**src/rtl/qsys_serial_pkg.sv**
```systemverilog
// qsys_serial_pkg
// Shared types and helpers for the Avalon-MM to serial-link bridge.
//   state_t              : bridge transaction states
//   RESP_OKAY/SLVERR/DECERR : Avalon response codes
//   frameWidth()         : request frame length {rw, byteenable, address, data}
//   respWidth()          : response length, {err, data} for reads, {err} for writes
package qsys_serial_pkg;

  typedef enum logic [2:0] {
    ST_IDLE,
    ST_LOAD,
    ST_SHIFT,
    ST_WAIT_RDY,
    ST_RECV,
    ST_DONE
  } state_t;

  localparam logic [1:0] RESP_OKAY   = 2'b00;
  localparam logic [1:0] RESP_SLVERR = 2'b10;
  localparam logic [1:0] RESP_DECERR = 2'b11;

  function automatic int frameWidth(input int addrW, input int dataW);
    return 1 + dataW / 8 + addrW + dataW;
  endfunction

  function automatic int respWidth(input int dataW, input logic isWrite);
    return isWrite ? 1 : 1 + dataW;
  endfunction

endpackage

```
**src/rtl/qsys_serial_clkgen.sv**
```systemverilog
// qsys_serial_clkgen
// Divided serial clock generator. While enabled, sclk toggles every CLK_DIV
// input cycles starting from low; when disabled it is held low and the
// divider restarts, so every enabled burst begins with a full low half-period.
//   i_clk, i_rst_n : clock, asynchronous active-low reset
//   i_en           : run the divider
//   o_sclk         : registered serial clock
//   o_rise/o_fall  : high in the cycle whose closing edge drives sclk high/low
module qsys_serial_clkgen #(
  parameter int CLK_DIV = 2
) (
  input  logic i_clk,
  input  logic i_rst_n,
  input  logic i_en,
  output logic o_sclk,
  output logic o_rise,
  output logic o_fall
);

  localparam int CW = (CLK_DIV > 1) ? $clog2(CLK_DIV) : 1;

  logic [CW-1:0] r_cnt;
  logic          r_sclk;
  logic          w_tick;

  assign w_tick = i_en && (r_cnt == CW'(CLK_DIV - 1));
  assign o_rise = w_tick && !r_sclk;
  assign o_fall = w_tick && r_sclk;
  assign o_sclk = r_sclk;

  // Half-period divider; dropping the enable parks sclk low immediately.
  always_ff @(posedge i_clk or negedge i_rst_n) begin
    if (!i_rst_n) begin
      r_cnt  <= '0;
      r_sclk <= 1'b0;
    end else if (!i_en) begin
      r_cnt  <= '0;
      r_sclk <= 1'b0;
    end else if (w_tick) begin
      r_cnt  <= '0;
      r_sclk <= !r_sclk;
    end else begin
      r_cnt <= r_cnt + 1'b1;
    end
  end

endmodule

```
**src/rtl/qsys_serial_bridge.sv**
```systemverilog
// qsys_serial_bridge
// Avalon-MM slave that forwards each transaction as a serial frame
// {rw, byteenable, address, data} (MSB first) and collects a status /
// read-back response after the remote raises srdy.
//   csi_MCLK_clk, rsi_MRST_reset_n : clock, asynchronous active-low reset
//   avs_ctrl_*                     : Avalon-MM slave port (waitrequest low only in DONE)
//   sclk, sle, sdo                 : serial clock, frame enable, data out
//   sdi, srdy                      : serial data in, asynchronous remote ready
module qsys_serial_bridge
  import qsys_serial_pkg::*;
#(
  parameter int ADDR_W  = 8,
  parameter int DATA_W  = 32,
  parameter int CLK_DIV = 2,
  parameter int TIMEOUT = 1023
) (
  input  logic                csi_MCLK_clk,
  input  logic                rsi_MRST_reset_n,
  input  logic [ADDR_W-1:0]   avs_ctrl_address,
  input  logic [DATA_W-1:0]   avs_ctrl_writedata,
  input  logic [DATA_W/8-1:0] avs_ctrl_byteenable,
  input  logic                avs_ctrl_write,
  input  logic                avs_ctrl_read,
  output logic [DATA_W-1:0]   avs_ctrl_readdata,
  output logic [1:0]          avs_ctrl_response,
  output logic                avs_ctrl_waitrequest,
  output logic                sclk,
  output logic                sle,
  output logic                sdo,
  input  logic                sdi,
  input  logic                srdy
);

  localparam int FRAME_W = frameWidth(ADDR_W, DATA_W);
  localparam int RX_W    = DATA_W + 1;
  localparam int CNT_W   = $clog2(FRAME_W + 1);
  localparam int TO_W    = $clog2(TIMEOUT + 1);

  state_t              r_state;
  state_t              w_next;
  logic [FRAME_W-1:0]  r_shift;
  logic [RX_W-1:0]     r_rx;
  logic [CNT_W-1:0]    r_bitCnt;
  logic [CNT_W-1:0]    w_respLast;
  logic [TO_W-1:0]     r_toCnt;
  logic                r_isWrite;
  logic                r_sync1;
  logic                r_sync2;
  logic                r_sle;
  logic                r_waitreq;
  logic [DATA_W-1:0]   r_rdata;
  logic [1:0]          r_resp;
  logic [DATA_W-1:0]   w_txData;
  logic                w_sclkEn;
  logic                w_rise;
  logic                w_fall;
  logic                w_err;

  qsys_serial_clkgen #(.CLK_DIV(CLK_DIV)) u_clkgen (
    .i_clk   (csi_MCLK_clk),
    .i_rst_n (rsi_MRST_reset_n),
    .i_en    (w_sclkEn),
    .o_sclk  (sclk),
    .o_rise  (w_rise),
    .o_fall  (w_fall)
  );

  assign w_sclkEn   = (r_state == ST_SHIFT) || (r_state == ST_RECV);
  assign w_txData   = avs_ctrl_write ? avs_ctrl_writedata : {DATA_W{1'b0}};
  assign w_respLast = CNT_W'(respWidth(DATA_W, r_isWrite) - 1);
  assign w_err      = r_isWrite ? r_rx[0] : r_rx[DATA_W];

  assign sdo                  = r_shift[FRAME_W-1];
  assign sle                  = r_sle;
  assign avs_ctrl_waitrequest = r_waitreq;
  assign avs_ctrl_readdata    = r_rdata;
  assign avs_ctrl_response    = r_resp;

  // Next-state logic. Bit periods end on sclk falling strobes, so each
  // serial phase lasts a whole number of sclk periods and leaves sclk low.
  // A ready remote wins over a timeout that expires in the same cycle.
  always_comb begin
    w_next = r_state;
    case (r_state)
      ST_IDLE:     if (avs_ctrl_write || avs_ctrl_read) w_next = ST_LOAD;
      ST_LOAD:     w_next = ST_SHIFT;
      ST_SHIFT:    if (w_fall && (r_bitCnt == CNT_W'(FRAME_W - 1))) w_next = ST_WAIT_RDY;
      ST_WAIT_RDY: begin
        if (r_sync2) w_next = ST_RECV;
        else if (r_toCnt == TO_W'(TIMEOUT - 1)) w_next = ST_DONE;
      end
      ST_RECV:     if (w_fall && (r_bitCnt == w_respLast)) w_next = ST_DONE;
      ST_DONE:     w_next = ST_IDLE;
      default:     w_next = ST_IDLE;
    endcase
  end

  // State register.
  always_ff @(posedge csi_MCLK_clk or negedge rsi_MRST_reset_n) begin
    if (!rsi_MRST_reset_n) r_state <= ST_IDLE;
    else                   r_state <= w_next;
  end

  // srdy synchroniser plus the registered sle/waitrequest, which are
  // derived from the next state so they line up exactly with SHIFT/DONE.
  always_ff @(posedge csi_MCLK_clk or negedge rsi_MRST_reset_n) begin
    if (!rsi_MRST_reset_n) begin
      r_sync1   <= 1'b0;
      r_sync2   <= 1'b0;
      r_sle     <= 1'b0;
      r_waitreq <= 1'b1;
    end else begin
      r_sync1   <= srdy;
      r_sync2   <= r_sync1;
      r_sle     <= (w_next == ST_SHIFT);
      r_waitreq <= (w_next != ST_DONE);
    end
  end

  // Timeout counter: equals the number of WAIT_RDY cycles already spent,
  // and is zero everywhere else so each wait starts from a clean count.
  always_ff @(posedge csi_MCLK_clk or negedge rsi_MRST_reset_n) begin
    if (!rsi_MRST_reset_n) r_toCnt <= '0;
    else if ((r_state == ST_WAIT_RDY) && (w_next == ST_WAIT_RDY)) r_toCnt <= r_toCnt + 1'b1;
    else r_toCnt <= '0;
  end

  // Frame/response datapath. The shift register fills with zeros as it
  // empties, which returns sdo to 0 after the last frame bit. Received bits
  // are taken on the edge that drives sclk high.
  always_ff @(posedge csi_MCLK_clk or negedge rsi_MRST_reset_n) begin
    if (!rsi_MRST_reset_n) begin
      r_shift   <= '0;
      r_rx      <= '0;
      r_bitCnt  <= '0;
      r_isWrite <= 1'b0;
    end else begin
      case (r_state)
        ST_LOAD: begin
          r_isWrite <= avs_ctrl_write;
          r_shift   <= {avs_ctrl_write, avs_ctrl_byteenable, avs_ctrl_address, w_txData};
          r_rx      <= '0;
          r_bitCnt  <= '0;
        end
        ST_SHIFT: begin
          if (w_fall) begin
            r_shift  <= {r_shift[FRAME_W-2:0], 1'b0};
            r_bitCnt <= (w_next == ST_SHIFT) ? r_bitCnt + 1'b1 : '0;
          end
        end
        ST_RECV: begin
          if (w_rise) r_rx <= {r_rx[RX_W-2:0], sdi};
          if (w_fall) r_bitCnt <= (w_next == ST_RECV) ? r_bitCnt + 1'b1 : '0;
        end
        default: ;
      endcase
    end
  end

  // Result registers, loaded on entry to DONE and held until the next one.
  always_ff @(posedge csi_MCLK_clk or negedge rsi_MRST_reset_n) begin
    if (!rsi_MRST_reset_n) begin
      r_rdata <= '0;
      r_resp  <= RESP_OKAY;
    end else if (w_next == ST_DONE) begin
      if (r_state == ST_WAIT_RDY) begin
        r_rdata <= '0;
        r_resp  <= RESP_DECERR;
      end else begin
        r_rdata <= r_isWrite ? {DATA_W{1'b0}} : r_rx[DATA_W-1:0];
        r_resp  <= w_err ? RESP_SLVERR : RESP_OKAY;
      end
    end
  end

endmodule

```
**config.mk**
```make
export PLATFORM = ihp-sg13g2
export DESIGN_NAME = qsys_serial_bridge
export DESIGN_NICKNAME = d
export VERILOG_FILES = /design/src/rtl/qsys_serial_pkg.sv /design/src/rtl/qsys_serial_clkgen.sv /design/src/rtl/qsys_serial_bridge.sv
export SDC_FILE = /design/constraint.sdc
export NUM_CORES = 1
export LEC_CHECK = 0
export BUFFER_PORTS_ARGS = -buffer_cell sg13g2_buf_4
export CAP_MARGIN = 0
export CORE_MARGIN = 20
export CORE_UTILIZATION = 48
export CTS_BUF_LIST = sg13g2_buf_8 sg13g2_buf_16
export DETAILED_ROUTE_END_ITERATION = 10
export GPL_TIMING_DRIVEN = 0
export PLACE_DENSITY = 0.73
export SETUP_SLACK_MARGIN = 0.2
export SLEW_MARGIN = 20
export SYNTH_ARGS = -nofsm -noshare
export SYNTH_HDL_FRONTEND = slang
export SYNTH_SLANG_ARGS = --single-unit
```
**constraint.sdc**
```tcl
create_clock -name csi_MCLK_clk -period 1.3 [get_ports csi_MCLK_clk]
set_input_delay 0.26 -clock csi_MCLK_clk [delete_from_list [all_inputs] [get_ports csi_MCLK_clk]]
set_output_delay 0.26 -clock csi_MCLK_clk [all_outputs]
set_load 0.01 [all_outputs]
```
==> key figures, run 1 <==
Status
  • Status: complete, but fails checks
  • Failing checks: max-fanout violations, negative setup slack

Clock network
  • Reg clk slew, reported paths: 20 ps
  • # H-tree levels: 5
  • Clock Sinks: 138
  • Bufs on Longest Clock Path: 3
  • Clock Latency Late Sink: 380 ps
  • Root cell of the clock tree: buf_8
  • CTS buffer count: 49
  • TritonCTS clock tree: built

Yosys
  • Yosys Warn Count: 1
  • Multiplexer share of the synthesized area: 9.49%
  • Post-Syn Area: 11900 µm²
  • Synth area leaders: dfrbpq_1, mux2_1, a21oi_1
  • Xor-xnor portion of the synthesized cell area: 1.35%
  • Net count after synthesis: 678
  • Post-synth top area cell: dfrbpq_1
  • Register bit total from synthesis: 138
  • Compound-Gate Fraction of Synth Area: 8.34%
  • Post-synthesis cell count: 628
  • Share of the synthesized area in the top cell type: 57.0%
  • Simple-Gate Fraction of Synth Area: 16.8%
  • Post-synthesis sequential area ratio: 57.0%
  • Post-synth cell types: 31
  • Mapped Avg Cell Area: 18.9 µm²
  • Largest family of logic cells by synthesized area: simple AND/OR/NAND/NOR gates

Finish
  • Finished Layout Cells: 910
  • Final Instance Area: 17800 µm²
  • P&R area growth vs syn: 49.7%
  • Ratio of cells with drive above 1 in the final layout: 31.1%
  • N_diodes: 0
  • Final nets: 952

Critical path
  • Crit. End Element: flip-flop
  • CP required: 1540 ps
  • CP Buf/Inv Count: 4
  • Startpoint types: flip-flop
  • Worst-path fanout max: 5
  • CP Class: reg2reg
  • Crit-path cells: nand2_1 > or4_1 > a221oi_1 > buf_4 > o21ai_1 > buf_8 > buf_1 > buf_8 > mux2_1
  • CP delay by family, top: buffers and inverters
  • Data arrival, critical path: 1840 ps
  • Crit path max-delay cell type: dfrbpq_1
  • Largest stage delay on the critical path: 250 ps
  • CP dominant cell by count: buf_8

Die
  • Die Ht: 197 µm
  • Die footprint: 38900 µm²
  • Tapcells: 0
  • Chip Width: 197 µm
  • Cell row count: 40
  • Core area: 23700 µm²
  • # IOs: 88
  • Initial core utilization: 50.0%

GRT
  • GRT Total Usage: 9.12%
  • Global route overflow: 0
  • Largest net degree at the start of global routing: 17
  • First-pass GRT wire length: 41100 µm
  • Number of global-route vias before repair: 5907
  • Initial antenna violation count: 0

STA
  • Final min period: 1590 ps
  • Worst slew pin tran: 261 ps
  • Slew HR: 89.6%
  • Clock Skew: 10.6 ps
  • Final Setup Violations: 75
  • Worst Setup Slack, final: -291 ps
  • Final Hold Fails: 0
  • Final Cycle Share: 122%
  • Fmax: 628 MHz
  • Max-fanout violation count: 1
  • Pins Over Slew Limit: 0
  • RSZ-0062 raised after global routing: yes

Power
  • Switch share: 16.0%
  • NetSw: 1820 µW
  • Clock power share: 46.8%
  • Int Pwr: 9570 µW
  • Pwr per Cell Area: 642 nW/µm²
  • Leakage: 0.604 µW
  • Peak VDD IR: 0.0120 V
  • Comb pwr share: 2.3%
  • Reg power frac: 50.9%

Route
  • Wire per inst: 35.8 µm
  • DRT iter0 DRCs: 577
  • Drt pass-1 iters: 5
  • Detailed-routed wire length on Metal3: 12600 µm
  • Via Count: 6338
  • Wirelength, routed: 32600 µm
  • Metal4 WL: 2710 µm
  • Via/cell ratio: 6.96
  • DR DRC count: 0
  • Metal2 WL: 17300 µm
  • DRT antenna net count: 0

Job
  • Maxcap violations: 0

Place
  • Placed Cells: 782
  • DPL Wire Length: 17300 µm
  • Gpl congestion: 0.518
  • DP Area: 13600 µm²
  • Port bufs: 86

Worst hold path
  • Type of the tightest min-delay check: in2reg
-- tightest hold or removal path: stages --
cell and delay [ps]:
buf_4 60, nand3_1 40, o21ai_1 50
-- flip-flops by register name (all words and copies together), names as in the netlist, 2 cells and up --
| register | cells |
|---|---|
| r_shift | 45 |
| r_bitCnt | 6 |
| r_rx | 33 |
| r_state | 3 |
| avs_ctrl_readdata | 32 |
| avs_ctrl_response | 2 |
| r_toCnt | 10 |
-- routing by layer --
layer / part of all wire, % / track usage [%]
Metal2: 53 / 24.2
Metal3: 39 / 13.1
Metal4: 8.3 / 0.548
Metal5: 0.037 / 0
-- cells in the final DEF, fill, tap and decap left out, drive strengths merged --
cell type and count:
buf 325, dfrbpq 138, a21oi 63, mux2 62, inv 52, nor2 52, nand3 47, o21ai 42
and3 32, nor3 32, nand2 12, nand2b 8, nand4 6, xnor2 6, or2 5, xor2 5
and2 5, or4 3, nor2b 3, nor4 3, nand3b 2, or3 2, a22oi 2, a221oi 1
and4 1, dlygate4sd3 1
-- cell type report --
cell class                      instances  area, µm²
Sequential cell                       138       6770
Fill cell                             802       5980
Multi-Input combinational cell        394       4450
Timing Repair Buffer                  223       3590
Clock buffer                           49       1500
Buffer                                 54       1150
Inverter                               42        236
Clock inverter                         10       54.4
-- logic make-up after synthesis --
family	count (synthesis)
muxes	62
AOI/OAI and AO/OA	108
DFF	138
xor gates and xnor gates	11
buffers and inverters	96
and+or+nand+nor	213
-- stage by stage --
step | util (%) | hold WS [ps] | setup WS [ps] | TNS [ps] | total power [µW]
floorplan | - | 184 | 74.3 | 0 | 5900
global placement | 55.3 | 188 | -100 | -6950 | 6050
detailed placement | 57.4 | 187 | -467 | -28790 | 6080
CTS | 70.8 | 60.3 | -71.8 | -1540 | 11300
global route | 74.8 | 74.3 | -356 | -16920 | 11600
finish | 74.8 | 76.5 | -291 | -11650 | 11400
-- final timing paths --
kind                       slack [ps]  depth (start not counted)              from               endpoint
max                              -290                          9    u_clkgen.r_cnt   avs_ctrl_readdata[1]
min                                80                          3               sdi                r_rx[0]
max reg2reg                      -290                          9    u_clkgen.r_cnt   avs_ctrl_readdata[1]
min reg2reg                       190                          0           r_sync1                r_sync2
max in group asynchronous         300                          5  rsi_MRST_reset_n  avs_ctrl_readdata[16]
min in group asynchronous         390                          3  rsi_MRST_reset_n               r_rx[28]
-- power groups by stage --
stage	Sequential [µW]	Clock, µW	Combinational (µW)
2_1_floorplan	5840	0	60.2
3_3_place_gp	5840	0	207
3_5_place_dp	5840	0	240
4_1_cts	5790	5240	245
5_1_grt	5800	5530	284
6_report	5800	5330	267
-- what timing repair did --
action                                  in CTS  in global routing
endpoints found under the setup margin     132                133
pin swaps                                   23                 24
setup buffers                               50                 18
hold buffers                                 1                  0
hold endpoints to repair                     1                  0
gates resized for setup                    153                 98
-- synth_stat cells, drive strengths merged --
cell type    n
and2         5
and3        32
or3          2
a21oi       63
nand3       47
nand2       12
nor3        32
o21ai       42
nand3b       2
or2          5
xnor2        6
buf         54
xor2         5
a221oi       1
mux2        62
nor2        52
a22oi        2
nand4        6
nor4         3
and4         1
nor2b        3
or4          3
inv         42
nand2b       8
dfrbpq     138
Note: power is estimated with default switching activity, not from simulation.
==> run 2, diff against run 1 <==
==> constraint.sdc (replaced) <==
create_clock -name csi_MCLK_clk -period 1.3 [get_ports csi_MCLK_clk]
set_input_delay 0.13 -clock csi_MCLK_clk [delete_from_list [all_inputs] [get_ports csi_MCLK_clk]]
set_output_delay 0.13 -clock csi_MCLK_clk [all_outputs]
set_load 0.01 [all_outputs]
==> run 2 against run 1 <==
Critical path depth up 5. Largest cell class unchanged. The run still ends with max-fanout violations, negative setup slack unresolved. Clock power about the same. Design area up 0.92%. Routed wire length up 0.97%. Hold slack worse by 45 ps. Register-to-register slack better by 40 ps. Non-clock buffer count up 10. Via count up 0.21%. Clock-buffer cell count unchanged.
==> key figures, run 2 (synthesized netlist as in run 1, its figures left out) <==
Critical path
  • Startpoint types: flip-flop
  • CP Buf/Inv Count: 11 (+7)
  • Crit. End Element: flip-flop
  • Worst-path fanout max: 4 (-1)
  • CP dominant cell by count: buf_1
  • CP Class: reg2reg
  • Crit-path cells: buf_8 > buf_16 > nand3b_1 > buf_1 > nor2_1 > or3_1 > buf_1 > buf_1 > buf_2 > buf_2 > buf_1 > buf_1 > buf_1 > buf_2
  • CP Depth: 14 (+5)
  • Crit path max-delay cell type: dfrbpq_2
  • Data arrival, critical path: 1810 ps (-30 ps)
  • Path depth of the worst reg2reg path: 14 (+5)
  • CP required: 1560 ps (+20 ps)
  • Largest stage delay on the critical path: 200 ps (-50 ps)
  • CP delay by family, top: buffers and inverters

Place
  • DPL Wire Length: 17300 µm (unchanged)
  • Port bufs: 86 (unchanged)
  • Post-Place Setup Slack: -467 ps (unchanged)
  • Gpl congestion: 0.518 (unchanged)
  • Placed Cells: 782 (unchanged)

STA
  • Setup_tns: -12980 ps (-1330 ps)
  • Pins Over Slew Limit: 0 (unchanged)
  • Max-fanout violation count: 1 (unchanged)
  • RSZ-0062 raised after global routing: yes
  • Final Cycle Share: 119% (-3.0 points)
  • Clock Skew: 10.9 ps (+0.250 ps)
  • Worst slew pin tran: 278 ps (+17.5 ps)
  • Final Hold Fails: 0 (unchanged)
  • Final min period: 1550 ps (-39.6 ps)
  • Worst Setup Slack, final: -252 ps (+39.6 ps)
  • Slew HR: 88.9% (-0.70 points)
  • Final Setup Violations: 127 (+69%)
  • Fmax: 644 MHz (+2.5%)

Worst hold path
  • WHS Path Cells: 4 (+1)
  • Type of the tightest min-delay check: in2reg

Die
  • Chip Width: 197 µm (unchanged)
  • Initial core utilization: 50.0% (unchanged)
  • Tapcells: 0 (unchanged)
  • # IOs: 88 (unchanged)
  • Die footprint: 38900 µm² (unchanged)
  • Cell row count: 40 (unchanged)
  • Core area: 23700 µm² (unchanged)
  • Die Ht: 197 µm (unchanged)

Finish
  • N_diodes: 0 (unchanged)
  • Largest register FFs: 45 (unchanged)
  • Final nets: 962 (+1.1%)
  • Largest Register: r_shift
  • Commonest cells after routing, fill and taps aside: dfrbpq_1, buf_4, buf_1, buf_8, mux2_1
  • P&R area growth vs syn: 51.1%
  • Finished Layout Cells: 920 (+1.1%)
  • Ratio of cells with drive above 1 in the final layout: 32.6% (+1.5 points)
  • Leading cell type in the layout, fill and taps excluded: dfrbpq_1
  • FILL cells: 778 (-3.0%)

GRT
  • First-pass GRT wire length: 41500 µm (+0.89%)
  • Number of global-route vias before repair: 5950 (+0.73%)
  • GRT Total Usage: 9.21% (+0.087 points)
  • Global route overflow: 0 (unchanged)
  • Initial antenna violation count: 0 (unchanged)
  • Largest net degree at the start of global routing: 17 (unchanged)

Status
  • Status: complete, but fails checks
  • Failing checks: max-fanout violations, negative setup slack

Route
  • Wirelength, routed: 32900 µm (+0.97%)
  • Via/cell ratio: 6.90 (-0.88%)
  • DRT antenna net count: 0 (unchanged)
  • Drt pass-1 iters: 5 (unchanged)
  • Wire per inst: 35.7 µm (-0.12%)
  • DRT iter0 DRCs: 494 (-14%)
  • DR DRC count: 0 (unchanged)
  • Via Count: 6351 (+0.21%)

Job
  • Maxcap violations: 0 (unchanged)

Power
  • Leakage: 0.599 µW (-0.89%)
  • Pwr per Cell Area: 637 nW/µm² (-0.67%)
  • Peak VDD IR: 0.00905 V (-24%)

Clock network
  • Clock Sinks: 138 (unchanged)
  • Bufs on Longest Clock Path: 3 (unchanged)
  • CTS buffer count: 49 (unchanged)
  • # H-tree levels: 5 (unchanged)
  • TritonCTS clock tree: built
  • Clock Latency Late Sink: 380 ps (about the same)
  • Root cell of the clock tree: buf_8
  • Reg clk slew, reported paths: 30 ps (about the same)
## run 2: cell count changes in the layout (fill, tap and decap cells not counted), sizes merged
cell	change
dlygate4sd3	+4
buf	+6
## run 2: area by class of cell
cell class                      instances  area, µm²  area share, %
Timing Repair Buffer                  233       3750           20.9
Clock inverter                         10       54.4          0.304
Inverter                               42        236           1.32
Clock buffer                           49       1500           8.40
Multi-Input combinational cell        394       4490           25.1
Buffer                                 54       1110           6.21
Sequential cell                       138       6770           37.8
## run 2: report_power, final
group / internal, µW / switching [µW]
Combinational: 130 / 146
Sequential: 5780 / 22.0
Clock: 3670 / 1680
## run 2: worst paths after layout
| kind | from | to | slack, ps |
|---|---|---|---|
| min in group asynchronous | rsi_MRST_reset_n | r_rx[28] | 300 |
| max in group asynchronous | rsi_MRST_reset_n | avs_ctrl_readdata[16] | 390 |
| setup / recovery | r_state[2] | r_state[2] | -250 |
| setup reg to reg | r_state[2] | r_state[2] | -250 |
| hold / removal | avs_ctrl_writedata[10] | r_shift[10] | 30 |
| hold reg to reg | r_sync1 | r_sync2 | 190 |
## run 2: tightest hold or removal path, stage by stage
cell,delay [ps]
buf_4,60
and3_1,90
a21oi_2,40
a21oi_2,50
## run 2: repair_timing
item | 4_1_cts | 5_1_grt
hold buffers | 4 | 1
pin swaps | 23 | 28
setup endpoints to repair | 132 | 133
setup buffers | 50 | 24
resized for setup | 153 | 115
hold endpoints to repair | 4 | 1
## run 2: per-layer routing
| layer | global-route usage, % | wire length [µm] | vias to the layer above |
|---|---|---|---|
| Metal3 | 13.1 | 12200 | 415 |
| Metal4 | 0.525 | 2560 | 3 |
| Metal1 | - | - | 2857 |
| Metal2 | 24.6 | 18100 | 3076 |
| Metal5 | 0 | 14 | - |
## run 2: stage by stage
stage,instance area [µm²],util (%),total power [µW],hold WS [ps]
finish,17900,75.5,11400,31.1
global route,17900,75.5,11600,11.4
CTS,16800,71.0,11300,0.199
detailed placement,13600,57.4,6080,187
global placement,13100,55.3,6050,188
floorplan,11900,-,5900,162
==> run 3, diff against run 2 <==
BUFFER_PORTS_ARGS = default   (was -buffer_cell sg13g2_buf_4)
DONT_BUFFER_PORTS = 1   (was default)
PLACE_DENSITY = 0.68   (was 0.73)
RECOVER_POWER = 100   (was default)
==> run 3 against run 2 <==
Clock power decreased by 2%. The flow finishes with violations (negative hold slack, max-fanout violations, negative setup slack). Combinational power fell by 30%. Global-route usage down 1.0 points. Routed wire length is 21% lower.
==> key figures, run 3 (synthesized netlist as in run 1, its figures left out) <==
Route
  • Wire per inst: 31.1 µm (-13%)
  • Via/cell ratio: 6.51 (-5.7%)
  • DRT antenna net count: 0 (unchanged)
  • DR DRC count: 0 (unchanged)
  • DRT iter0 DRCs: 324 (-34%)
  • Wirelength, routed: 25900 µm (-21%)
  • Drt pass-1 iters: 4 (-1)
  • Via Count: 5431 (-14%)

Status
  • Failing checks: negative hold slack, max-fanout violations, negative setup slack
  • Status: complete, but fails checks

Finish
  • Util after Layout: 69.5% (-6.0 points)
  • FILL cells: 946 (+22%)
  • P&R area growth vs syn: 39.1%
  • Final nets: 876 (-8.9%)
  • Largest Register: r_shift
  • Ratio of cells with drive above 1 in the final layout: 23.4% (-9.2 points)
  • Leading cell type in the layout, fill and taps excluded: dfrbpq_1
  • Commonest cells after routing, fill and taps aside: dfrbpq_1, buf_8, mux2_1, buf_1, inv_1
  • N_diodes: 0 (unchanged)
  • Largest register FFs: 45 (unchanged)
  • Finished Layout Cells: 834 (-9.3%)

Clock network
  • Bufs on Longest Clock Path: 3 (unchanged)
  • # H-tree levels: 5 (unchanged)
  • CTS buffer count: 49 (unchanged)
  • Reg clk slew, reported paths: 30 ps (about the same)
  • Root cell of the clock tree: buf_8
  • Clock Sinks: 138 (unchanged)
  • Clock Latency Late Sink: 370 ps (about the same)
  • TritonCTS clock tree: built

STA
  • Clock Skew: 7.43 ps (-3.44 ps)
  • Final min period: 1450 ps (-104 ps)
  • Final Setup Violations: 38 (-70%)
  • Fmax: 691 MHz (+7.2%)
  • Slew HR: 90.8% (+1.9 points)
  • Max-fanout violation count: 1 (unchanged)
  • Worst slew pin tran: 230 ps (-48.4 ps)
  • Final Cycle Share: 111% (-8.0 points)
  • RSZ-0062 raised after global routing: yes
  • Pins Over Slew Limit: 0 (unchanged)
  • Worst Setup Slack, final: -148 ps (+104 ps)
  • Final Hold Fails: 63 (+63)
  • Worst hold slack: -101 ps (-132 ps)

Die
  • # IOs: 88 (unchanged)
  • Cell row count: 40 (unchanged)
  • Core area: 23700 µm² (unchanged)
  • Die footprint: 38900 µm² (unchanged)
  • Initial core utilization: 50.0% (unchanged)
  • Chip Width: 197 µm (unchanged)
  • Tapcells: 0 (unchanged)
  • Die Ht: 197 µm (unchanged)

Critical path
  • Data arrival, critical path: 1690 ps (-120 ps)
  • Path depth of the worst reg2reg path: 11 (-3)
  • CP Class: reg2reg
  • Reg-to-reg critical path startpoint: r_state[1]
  • R2R Setup Slk: -150 ps (+100 ps)
  • CP required: 1540 ps (-20 ps)
  • Worst-path fanout max: 8 (+4)
  • Startpoint types: flip-flop
  • Crit. End Element: flip-flop
  • Worst flop-to-flop path endpoint: avs_ctrl_readdata[26]

Place
  • Post-Place Setup Slack: -491 ps (-23.4 ps)
  • Gpl congestion: 0.510 (-1.5%)
  • Port bufs: 0 (-100%)
  • Placed Cells: 671 (-14%)
  • DPL Wire Length: 15300 µm (-12%)

GRT
  • GRT Total Usage: 8.17% (-1.0 points)
  • Initial antenna violation count: 0 (unchanged)
  • Global route overflow: 0 (unchanged)
  • First-pass GRT wire length: 36900 µm (-11%)
  • Largest net degree at the start of global routing: 137 (+120)
  • Number of global-route vias before repair: 5459 (-8.3%)

Power
  • Peak VDD IR: 0.0171 V (+88%)
  • Leakage: 0.637 µW (+6.5%)
  • Power Total: 11200 µW (-1.8%)
  • Pwr per Cell Area: 680 nW/µm² (+6.6%)

Worst hold path
  • Type of the tightest min-delay check: in2async

Job
  • Maxcap violations: 0 (unchanged)
run 3: layout make-up:
| type | count | area (µm²) | area share [%] |
|---|---|---|---|
| plain buffers | 54 | 1060 | 6.43 |
| inverters | 42 | 236 | 1.43 |
| repair buffers | 147 | 2420 | 14.7 |
| clock inverters | 10 | 54.4 | 0.330 |
| clock buffers | 49 | 1500 | 9.12 |
| multi-input cells | 394 | 4450 | 27.0 |
| flip-flops and latches | 138 | 6770 | 41.0 |
run 3: stage by stage:
| stage | area (µm²) | TNS [ps] |
|---|---|---|
| floorplan | 11900 | 0 |
| finish | 16500 | -3570 |
| global placement | 11900 | -2000 |
| detailed placement | 12200 | -31550 |
| global route | 16500 | -7950 |
| CTS | 15600 | -1790 |
run 3: worst max-delay path by stage:
stage | start | to | slack [ps] | depth (start not counted)
after CTS | u_clkgen.o_sclk | avs_ctrl_readdata[8] | -60 | 9
after global placement | u_clkgen.o_sclk | avs_ctrl_readdata[14] | -70 | 8
after detailed placement | r_state[2] | avs_ctrl_readdata[30] | -490 | 11
after global routing | r_state[1] | avs_ctrl_readdata[26] | -210 | 11
after floorplan | r_state[0] | avs_ctrl_readdata[10] | 70 | 9
final | r_state[1] | avs_ctrl_readdata[26] | -150 | 11
run 3: layer usage:
metal	GRT usage (%)	wire length (µm)	vias to the layer above
Metal1	-	-	2681
Metal2	20.4	14100	2575
Metal3	13.0	10700	173
Metal4	0.205	1060	2
Metal5	0	3	-
run 3: what timing repair did:
action | CTS | global route
pin swaps | 21 | 31
setup buffers | 27 | 30
endpoints found under the setup margin | 133 | 129
resized for setup | 127 | 92
hold buffers | 46 | 1
hold endpoints to repair | 48 | 3
run 3: critical path: stages (launching register included):
cell and delay (ps):
dfrbpq_2 180, buf_8 70, buf_1 90, nand3b_1 160, buf_2 120, nor2_1 60
or3_1 110, o21ai_1 90, buf_8 130, buf_16 80, buf_16 80, mux2_1 150
run 3: power breakdown:
part           switching (µW)  total (µW)  internal [µW]
logic                    72.7         192            119
clock network            1560        5220           3670
registers                21.7        5800           5780
